## src/rtl/piso_serializer.sv

```systemverilog
// Parallel-in/serial-out stage: accepts a WIDTH-bit word on a valid/ready handshake
// and emits it LSB first, one bit per enabled clock. Back-to-back words stream without gaps.
module piso_serializer #(
    parameter int unsigned WIDTH = 8
) (
    input  logic             clk,
    input  logic             rst,
    input  logic [WIDTH-1:0] data_in,
    input  logic             load_valid,
    output logic             load_ready,
    input  logic             en,
    output logic             serial_out,
    output logic             serial_valid,
    output logic             busy,
    output logic             frame_done
);

    localparam int unsigned     CntW    = $clog2(WIDTH);
    localparam logic [CntW-1:0] LastCnt = CntW'(WIDTH - 1);

    typedef enum logic [0:0] {
        StIdle,
        StShift
    } state_e;

    state_e           state_q, state_d;
    logic [WIDTH-1:0] shreg_q, shreg_d;
    logic [CntW-1:0]  cnt_q, cnt_d;
    logic             frame_done_q, frame_done_d;
    logic             last_bit;
    logic             accept;

    always_comb begin
        state_d      = state_q;
        shreg_d      = shreg_q;
        cnt_d        = cnt_q;
        frame_done_d = 1'b0;

        last_bit   = (state_q == StShift) && (cnt_q == LastCnt) && en;
        // Ready is masked by rst so nothing is offered while the block is held in reset.
        load_ready = rst && ((state_q == StIdle) || last_bit);
        accept     = load_valid && load_ready;

        unique case (state_q)
            StIdle: begin
                if (accept) begin
                    shreg_d = data_in;
                    cnt_d   = '0;
                    state_d = StShift;
                end
            end
            StShift: begin
                if (en) begin
                    shreg_d = shreg_q >> 1;
                    cnt_d   = cnt_q + 1'b1;
                    if (last_bit) begin
                        frame_done_d = 1'b1;
                        cnt_d        = '0;
                        if (accept) begin
                            shreg_d = data_in;
                        end else begin
                            state_d = StIdle;
                        end
                    end
                end
            end
            default: begin
                state_d = StIdle;
            end
        endcase
    end

    always_ff @(posedge clk or negedge rst) begin
        if (!rst) begin
            state_q      <= StIdle;
            shreg_q      <= '0;
            cnt_q        <= '0;
            frame_done_q <= 1'b0;
        end else begin
            state_q      <= state_d;
            shreg_q      <= shreg_d;
            cnt_q        <= cnt_d;
            frame_done_q <= frame_done_d;
        end
    end

    always_comb begin
        serial_valid = (state_q == StShift);
        busy         = (state_q == StShift);
        serial_out   = (state_q == StShift) && shreg_q[0];
        frame_done   = frame_done_q;
    end

endmodule
```

## config.mk

```make
export PLATFORM = ihp-sg13g2
export DESIGN_NAME = piso_serializer
export DESIGN_NICKNAME = d
export VERILOG_FILES = /design/src/rtl/piso_serializer.sv
export SDC_FILE = /design/constraint.sdc
export NUM_CORES = 1
export LEC_CHECK = 0
export ABC_AREA = 1
export BUFFER_PORTS_ARGS = -buffer_cell sg13g2_buf_1
export CORE_AREA = 20 20 83 86
export DETAILED_ROUTE_END_ITERATION = 7
export DIE_AREA = 0 0 103 106
export GPL_TIMING_DRIVEN = 0
export PLACE_DENSITY = 0.63
export SETUP_SLACK_MARGIN = 0.1
export SYNTH_ARGS = -nofsm -noshare
export SYNTH_HDL_FRONTEND = slang
export SYNTH_SLANG_ARGS = --single-unit
```

## constraint.sdc

```tcl
create_clock -name clk -period 1.15 [get_ports clk]
set_clock_uncertainty 0.1 [all_clocks]
set_input_delay 0.23 -clock clk [delete_from_list [all_inputs] [get_ports clk]]
set_output_delay 0.23 -clock clk [all_outputs]
set_load 0.03 [all_outputs]
```

==> results of run 1 <==
-- stage by stage --
stage / std cells / power, uW / util (%) / TNS (ns)
2_1_floorplan: 101 / 1430 / - / 0
3_3_place_gp: 117 / 1560 / 40.0 / -2.40
3_5_place_dp: 122 / 1590 / 41.0 / -5.67
4_1_cts: 145 / 2020 / 51.1 / 0
5_1_grt: 151 / 2220 / 52.7 / -0.578
6_report: 151 / 2100 / 52.7 / -0.0167
-- logic make-up after synthesis --
logic type,Yosys count,share of synthesized area [%]
AOI/OAI and AO/OA,5,3.26
buffers and inverters,26,15.9
DFF,13,45.8
and+or+nand+nor,57,35.1
-- power breakdown --
part	switching (uW)	total, uW	internal, uW
Combinational	444	983	539
Clock	94.0	149	55.2
Sequential	70.4	964	893
-- synth_stat cells --
cell | n | share of area, %
o21ai_1 | 2 | 1.3
buf_8 | 1 | 1.7
nor2_1 | 2 | 1.0
nand2_1 | 24 | 13
dfrbpq_1 | 13 | 46
inv_1 | 20 | 7.8
nor3_1 | 1 | 0.65
a21oi_1 | 3 | 2.0
inv_2 | 1 | 0.52
nor2b_1 | 12 | 7.8
buf_1 | 1 | 0.52
nand2_2 | 4 | 3.1
and2_1 | 1 | 0.65
buf_4 | 2 | 2.1
buf_16 | 1 | 3.3
nor2b_2 | 3 | 2.7
nand3_1 | 10 | 6.5
-- routing by layer --
metal | vias up | GRT usage (%)
Metal1 | 410 | -
Metal2 | 331 | 10.2
Metal3 | 12 | 6.42
Metal4 | 0 | 0.690
Metal5 | - | 0
-- state kept, by name, indices dropped and copies added, names as in the netlist --
name,count
cnt_q,3
shreg_q,8
busy,1
frame_done,1
-- final timing paths --
path | startpoint | to | slack (ns)
hold / removal | data_in[7] | shreg_q[7] | 0.12
setup / recovery | cnt_q[2] | load_ready | -0.01
setup reg to reg | cnt_q[2] | shreg_q[0] | -0.01
min in group asynchronous | rst | shreg_q[0] | 0.16
hold reg to reg | shreg_q[5] | shreg_q[5] | 0.21
max in group asynchronous | rst | shreg_q[7] | 0.43
-- repair_timing --
| item | in CTS | in global routing |
|---|---|---|
| resized for setup | 36 | 7 |
| setup buffers | 19 | 6 |
| setup endpoints to repair | 14 | 14 |
| pin swaps | 3 | 3 |
-- worst max-delay path, delay by kind of cell (launching register included) --
kind	cells	cell delay [ns]
flops	1	0.22
simple gates	4	0.35
buf+inv	1	0.08
-- area by class of cell --
| class | count | area share [%] |
|---|---|---|
| clock inverters | 1 | 0.274 |
| clock buffers | 3 | 1.37 |
| multi-input cells | 62 | 28.1 |
| flip-flops and latches | 13 | 32.3 |
| inverters | 21 | 6.20 |
| repair buffers | 46 | 26.0 |
| plain buffers | 5 | 5.75 |
==> flow_metrics.py, run 1 <==
metrics = {
    "clock_network": {
        "root_buffer": "buf_2",
        "cts_made_buffers": 3,
        "clk_pin_slew_ns": 0.07,
        "cts_hold_buf": 0,
        "clockBufferDepth": 2,
        "cts_tree": "done",
        "insertion_delay_ns": 0.17,
        "cts_htree_levels": 1,
        "clock_sinks": 13,
    },
    "run": {
        "cap_violations": 0,
    },
    "sta": {
        "max_slew_margin_pct": 91.1,
        "hold_viol_final": 0,
        "setup_viol": 2,
        "fmax_mhz": 862,
        "finalMaxSlewViolations": 0,
        "rsz0062_at_grt": "true",
        "finalWorstSetupSlack_ns": -0.0106,
        "tightest_slew_ns": 0.224,
        "drv_fanout": 0,
        "period_share_pct": 101,
        "fin_hold_ws_ns": 0.124,
        "fin_crit_ns": 1.16,
    },
    "floorplan": {
        "fp.dieW_um": 103,
        "core.rowCount": 16,
        "ios": 17,
        "core_area_mm2": 0.00377,
        "initial_utilization_pct": 36.9,
        "die_area_mm2": 0.0109,
        "nWellTaps": 0,
        "die_h_um": 106,
    },
    "grt": {
        "grt_pass1_vias": 801,
        "grt_max_degree": 9,
        "grt_pass1_wl_mm": 4.85,
        "antenna_found_initial": 0,
        "overflow": 0,
        "grt.total_usage_pct": 4.16,
    },
    "synthesis": {
        "ys_warn_count": 1,
        "syn_area_mm2": 0.00139,
        "seq_area_frac_synth_pct": 45.8,
        "synth_cell_types": 17,
        "synth_area_per_cell_um2": 13.8,
        "ys_ff_latch": 13,
        "syn-num-nets": 113,
        "syn_inst": 101,
    },
    "critical_path": {
        "cp_max_fo": 3,
        "r2r_cells": 10,
        "critPathCaptureType": "output pin",
        "crit_chain": "nor2b_2, nand2_2, nand2_2, and2_2, buf_8",
        "crit_path_top_delay_cell": "dfrbpq_1",
        "cp.required_ns": 0.82,
        "cpMostUsedCell": "nand2_2",
        "cp-start-kind": "flop",
        "crit_path_max_incr_delay_ns": 0.22,
        "path_class": "flop to output pin",
        "cp.arrival_ns": 0.83,
    },
    "pwr": {
        "p_leak_uw": 0.125,
        "power.density_mw_per_mm2": 1050,
        "peakVddDrop_mv": 9.20,
    },
    "finish": {
        "multi_input_comb_area_um2": 559,
        "final_common_cell": "buf_1",
        "finalNetCount": 164,
        "antenna_cells": 0,
        "nFillCells": 223,
        "stdcell_area_mm2": 0.00199,
        "most-common-layout-cells": "buf_1 (33), nand2_1 (22), inv_1 (19)",
        "drive_above_1_share_pct": 27.2,
        "final-seq-area_um2": 642,
        "syn2layout_area_growth_pct": 42.9,
    },
    "drt": {
        "wl_metal2_mm": 1.57,
        "top_layer": "Metal4",
        "wl_per_cell_um": 19.9,
        "route.detailed.drc": 0,
        "vias_per_cell": 4.99,
        "num_vias": 753,
        "ant_nets": 0,
        "finalWirelength_mm": 3.00,
        "drtPass1Iterations": 2,
        "drtIter0Drc": 47,
        "dr_wl_metal3_mm": 1.33,
        "metal4_wirelength_um": 105,
    },
    "worst_hold_path": {
        "hold_class": "input port to flop",
        "whs_path_depth": 3,
    },
    "placed_design": {
        "place_congestion": 0.505,
        "dp_slack_ns": -0.587,
        "hpwl_mm": 1.94,
        "place_area_mm2": 0.00155,
        "io_buffers": 16,
    },
    "status": {
        "failed_checks": "negative setup slack",
        "status": "finished, violations left",
    },
}
Note: power is estimated with default switching activity, not from simulation.
==> inputs of run 2 (changes only) <==
==> constraint.sdc (replaced) <==
create_clock -name clk -period 1.15 [get_ports clk]
set_clock_uncertainty 0.1 [all_clocks]
set_input_delay 0.115 -clock clk [delete_from_list [all_inputs] [get_ports clk]]
set_output_delay 0.115 -clock clk [all_outputs]
set_load 0.03 [all_outputs]
==> flow_metrics.py, run 2 (same netlist as run 1, synthesis figures left out) <==
metrics = {
    "sta": {
        "fmax_mhz": 872,
        "max_slew_margin_pct": 94.4,
        "tightest_slew_ns": 0.141,
        "rsz0062_at_grt": "true",
        "period_share_pct": 99.8,
        "setup_viol": 0,
        "finalMaxSlewViolations": 0,
        "hold_viol_final": 0,
        "fin_crit_ns": 1.15,
        "drv_fanout": 0,
    },
    "placed_design": {
        "hpwl_mm": 1.94,
        "io_buffers": 16,
        "place_congestion": 0.505,
        "placedCellCount": 122,
    },
    "status": {
        "status": "finished clean",
    },
    "clock_network": {
        "clock_sinks": 13,
        "cts_made_buffers": 3,
        "root_buffer": "buf_2",
        "clk_pin_slew_ns": 0.08,
        "insertion_delay_ns": 0.17,
        "cts_tree": "done",
        "clockBufferDepth": 2,
        "cts_htree_levels": 1,
    },
    "critical_path": {
        "cp-start-kind": "flop",
        "critical_path_buf_inv_count": 5,
        "critPathCaptureType": "flop",
        "crit_path_top_delay_cell": "dfrbpq_2",
        "cpLargestDelayFamily": "simple AND/OR/NAND/NOR gates",
        "cp.arrival_ns": 1.11,
        "cp_max_fo": 8,
        "crit_chain": "buf_8, buf_16, inv_4, nand3_1, nand2_2, buf_8, buf_16, nor2b_2, nand2_1, nand2_1",
        "crit_path_max_incr_delay_ns": 0.22,
        "cp.required_ns": 1.11,
        "path_class": "flop to flop",
    },
    "finish": {
        "antenna_cells": 0,
        "largest_reg_flops": 8,
        "drive_above_1_share_pct": 33.1,
        "top_register": "shreg_q",
        "final_common_cell": "buf_1",
        "most-common-layout-cells": "buf_1 (33), inv_1 (19), nand2_1 (17), nor2b_2 (12), nand2_2 (11)",
        "largest_registers": "shreg_q: 8 flops, cnt_q: 3 flops",
        "syn2layout_area_growth_pct": 43.2,
        "finalNetCount": 161,
        "final_util_pct": 52.8,
        "stdcell_count": 148,
    },
    "drt": {
        "finalWirelength_mm": 2.94,
        "vias_per_cell": 4.99,
        "drtIter0Drc": 38,
        "ant_nets": 0,
        "route.detailed.drc": 0,
        "wl_per_cell_um": 19.9,
        "drtPass1Iterations": 3,
        "num_vias": 739,
    },
    "floorplan": {
        "die_area_mm2": 0.0109,
        "ios": 17,
        "core_area_mm2": 0.00377,
        "initial_utilization_pct": 36.9,
        "core.rowCount": 16,
        "nWellTaps": 0,
        "die_h_um": 106,
        "fp.dieW_um": 103,
    },
    "grt": {
        "grt_max_degree": 9,
        "grt_pass1_wl_mm": 4.77,
        "grt_pass1_vias": 769,
        "grt.total_usage_pct": 4.05,
        "overflow": 0,
        "antenna_found_initial": 0,
    },
    "pwr": {
        "peakVddDrop_mv": 5.43,
        "power.density_mw_per_mm2": 1060,
        "p_leak_uw": 0.124,
    },
    "run": {
        "cap_violations": 0,
    },
    "worst_hold_path": {
        "hold_class": "input port to flop",
    },
}
## run 2: cell types whose count changed in the layout (fill, tap and decap cells not counted)
cell,delta
buf_4,+1
nand2_2,+5
nor2b_1,-6
nand2_1,-5
buf_2,-3
buf_8,-1
nor2b_2,+6
## run 2: what timing repair did
action	4_1_cts	5_1_grt
resized for setup	23	25
endpoints found under the hold margin	0	0
setup buffers	17	5
hold buffers	0	0
pin swaps	3	5
endpoints found under the setup margin	13	13
## run 2: worst register-to-register path: stages (launching register included)
cell and delay (ns):
dfrbpq_2 0.22, buf_8 0.08, buf_16 0.07, inv_4 0.02
nand3_1 0.12, nand2_2 0.09, buf_8 0.09, buf_16 0.07
nor2b_2 0.09, nand2_1 0.05, nand2_1 0.04
## run 2: layout make-up
type                            instances  area [um2]
Sequential cell                        13         642
Multi-Input combinational cell         62         599
Fill cell                             226        1780
Clock buffer                            3        27.2
Timing Repair Buffer                   43         481
Inverter                               21         123
Buffer                                  5         114
Clock inverter                          1        5.44
## run 2: final timing paths
kind	endpoint	slack, ns	startpoint	cells after the start
worst max register to register	shreg_q[0]	0.003	busy	10
worst min-delay path	shreg_q[7]	0.01	data_in[7]	3
worst min register to register	shreg_q[2]	0.20	shreg_q[2]	2
worst max-delay path	shreg_q[0]	0.003	busy	10
min in group asynchronous	shreg_q[0]	0.02	rst	1
max in group asynchronous	frame_done	0.58	rst	3
## run 2: per-layer routing
metal   track usage, %  vias up  share of wire (%)  routed length, um
Metal5               0        -                  0                  0
Metal3            6.42        8                 44               1300
Metal2            10.1      326                 53               1560
Metal1               -      405                  -                  -
Metal4           0.276        0                2.8                 82
## run 2: power breakdown
part | switching (uW) | total, uW | internal (uW)
clock | 93.6 | 149 | 55.2
combinational | 454 | 1000 | 546
sequential | 67.6 | 961 | 893
## run 2: through the flow
| stage | setup TNS [ns] | instance area, um2 | setup slack (ns) | hold WS, ns | power, uW |
|---|---|---|---|---|---|
| 2_1_floorplan | 0 | 1390 | 0.104 | 0.112 | 1430 |
| 3_3_place_gp | -1.11 | 1510 | -0.161 | 0.176 | 1560 |
| 3_5_place_dp | -4.06 | 1550 | -0.472 | 0.183 | 1590 |
| 4_1_cts | 0 | 1850 | 0.0624 | 0.00282 | 1960 |
| 5_1_grt | -0.415 | 1990 | -0.0647 | 0.00170 | 2240 |
| 6_report | 0 | 1990 | 0.00287 | 0.00959 | 2110 |
==> inputs of run 3 (changes only) <==
HOLD_SLACK_MARGIN = 0.1   (was default)
==> flow_metrics.py, run 3 (same netlist as run 1, synthesis figures left out) <==
metrics = {
    "worst_hold_path": {
        "hold_end": "shreg_q[5]",
        "hold_class": "input port to flop",
        "whs_path_depth": 6,
        "hold_path.startpoint": "data_in[5]",
    },
    "grt": {
        "grt.total_usage_pct": 4.08,
        "grt_pass1_vias": 798,
        "antenna_found_initial": 0,
        "overflow": 0,
        "grt_pass1_wl_mm": 4.85,
        "grt_max_degree": 9,
    },
    "run": {
        "cap_violations": 0,
    },
    "critical_path": {
        "cp.required_ns": 1.13,
        "path_class": "flop to flop",
        "regToRegStartpoint": "busy",
        "cp.arrival_ns": 1.10,
        "cp_max_fo": 8,
        "critPathCaptureType": "flop",
        "cp-start-kind": "flop",
        "r2r_cells": 12,
        "reg2reg_slack_ns": 0.02,
        "reg2reg_to": "shreg_q[4]",
    },
    "pwr": {
        "p_leak_uw": 0.120,
        "peakVddDrop_mv": 6.44,
        "power.density_mw_per_mm2": 1030,
    },
    "finish": {
        "most-common-layout-cells": "buf_1 (34), inv_1 (19), nand2_1 (17), nor2b_2 (12), nand2_2 (11)",
        "largest_reg_flops": 8,
        "finalNetCount": 166,
        "syn2layout_area_growth_pct": 48.2,
        "largest_registers": "shreg_q: 8 flops, cnt_q: 3 flops",
        "antenna_cells": 0,
        "top_register": "shreg_q",
        "final_common_cell": "buf_1",
        "drive_above_1_share_pct": 33.3,
        "stdcell_area_mm2": 0.00206,
    },
    "clock_network": {
        "cts_htree_levels": 1,
        "root_buffer": "buf_2",
        "clk_pin_slew_ns": 0.08,
        "cts_made_buffers": 3,
        "cts_tree": "done",
        "clock_sinks": 13,
        "insertion_delay_ns": 0.17,
        "clockBufferDepth": 2,
    },
    "floorplan": {
        "die_h_um": 106,
        "initial_utilization_pct": 36.9,
        "core.rowCount": 16,
        "fp.dieW_um": 103,
        "nWellTaps": 0,
        "die_area_mm2": 0.0109,
        "ios": 17,
        "core_area_mm2": 0.00377,
    },
    "placed_design": {
        "io_buffers": 16,
        "place_area_mm2": 0.00155,
        "hpwl_mm": 1.94,
        "place_congestion": 0.505,
        "dp_slack_ns": -0.472,
    },
    "sta": {
        "finalMaxSlewViolations": 0,
        "max_slew_margin_pct": 94.4,
        "drv_fanout": 0,
        "rsz0062_at_grt": "true",
        "fin_crit_ns": 1.13,
        "fmax_mhz": 887,
        "finalWorstSetupSlack_ns": 0.0226,
        "setup_viol": 0,
        "period_share_pct": 98.0,
        "hold_viol_final": 0,
        "tightest_slew_ns": 0.141,
    },
    "drt": {
        "route.detailed.drc": 0,
        "vias_per_cell": 4.87,
        "drtIter0Drc": 31,
        "wl_per_cell_um": 19.1,
        "num_vias": 745,
        "drtPass1Iterations": 4,
        "finalWirelength_mm": 2.93,
        "ant_nets": 0,
    },
    "status": {
        "status": "finished clean",
    },
}
-- run 3: layer usage --
layer   vias up  wire, um  global-route usage [%]
Metal5        -         0                       0
Metal4        0        68                   0.276
Metal3       10      1300                    6.52
Metal2      321      1560                    10.1
Metal1      414         -                       -
-- run 3: power breakdown --
group | internal (uW) | switching, uW
logic | 559 | 456
registers | 893 | 68.8
clock network | 55.3 | 95.8
-- run 3: cell type report --
type / count / area [um2]
Buffer: 5 / 114
Clock buffer: 3 / 27.2
Clock inverter: 1 / 5.44
Fill cell: 225 / 1710
Inverter: 21 / 123
Multi-Input combinational cell: 62 / 604
Sequential cell: 13 / 642
Timing Repair Buffer: 48 / 546
-- run 3: worst max-delay path, cell delays in order (launching register included) --
cell and delay, ns:
dfrbpq_2 0.22, nand2_2 0.07, inv_4 0.04, nand2_2 0.06
nand2_2 0.05, nand3_1 0.08, buf_4 0.11, buf_16 0.08
buf_16 0.07, nor2b_2 0.05, nor2b_2 0.04, nand2_2 0.04
nand2_2 0.04
-- run 3: worst max-delay path by stage --
stage	slack, ns	end	from
floorplan	0.10	shreg_q[4]	busy
global placement	-0.16	shreg_q[6]	rst
detailed placement	-0.47	shreg_q[6]	rst
CTS	0.06	shreg_q[5]	cnt_q[0]
global route	-0.07	shreg_q[4]	busy
finish	0.02	shreg_q[4]	busy
-- run 3: through the flow --
step / TNS (ns) / std cells / utilization [%] / total power (uW) / hold slack (ns)
3_3_place_gp: -1.11 / 117 / 40.0 / 1560 / 0.176
2_1_floorplan: 0 / 101 / - / 1430 / 0.112
4_1_cts: 0 / 147 / 50.9 / 1970 / 0.106
3_5_place_dp: -4.06 / 122 / 41.0 / 1590 / 0.183
6_report: 0 / 153 / 54.7 / 2130 / 0.131
5_1_grt: -0.439 / 153 / 54.7 / 2260 / 0.138
-- run 3: repair_timing --
item,CTS,global route
setup buffers,17,7
setup endpoints to repair,13,13
pin swaps,3,5
endpoints found under the hold margin,3,0
hold buffers,4,0
resized for setup,23,27
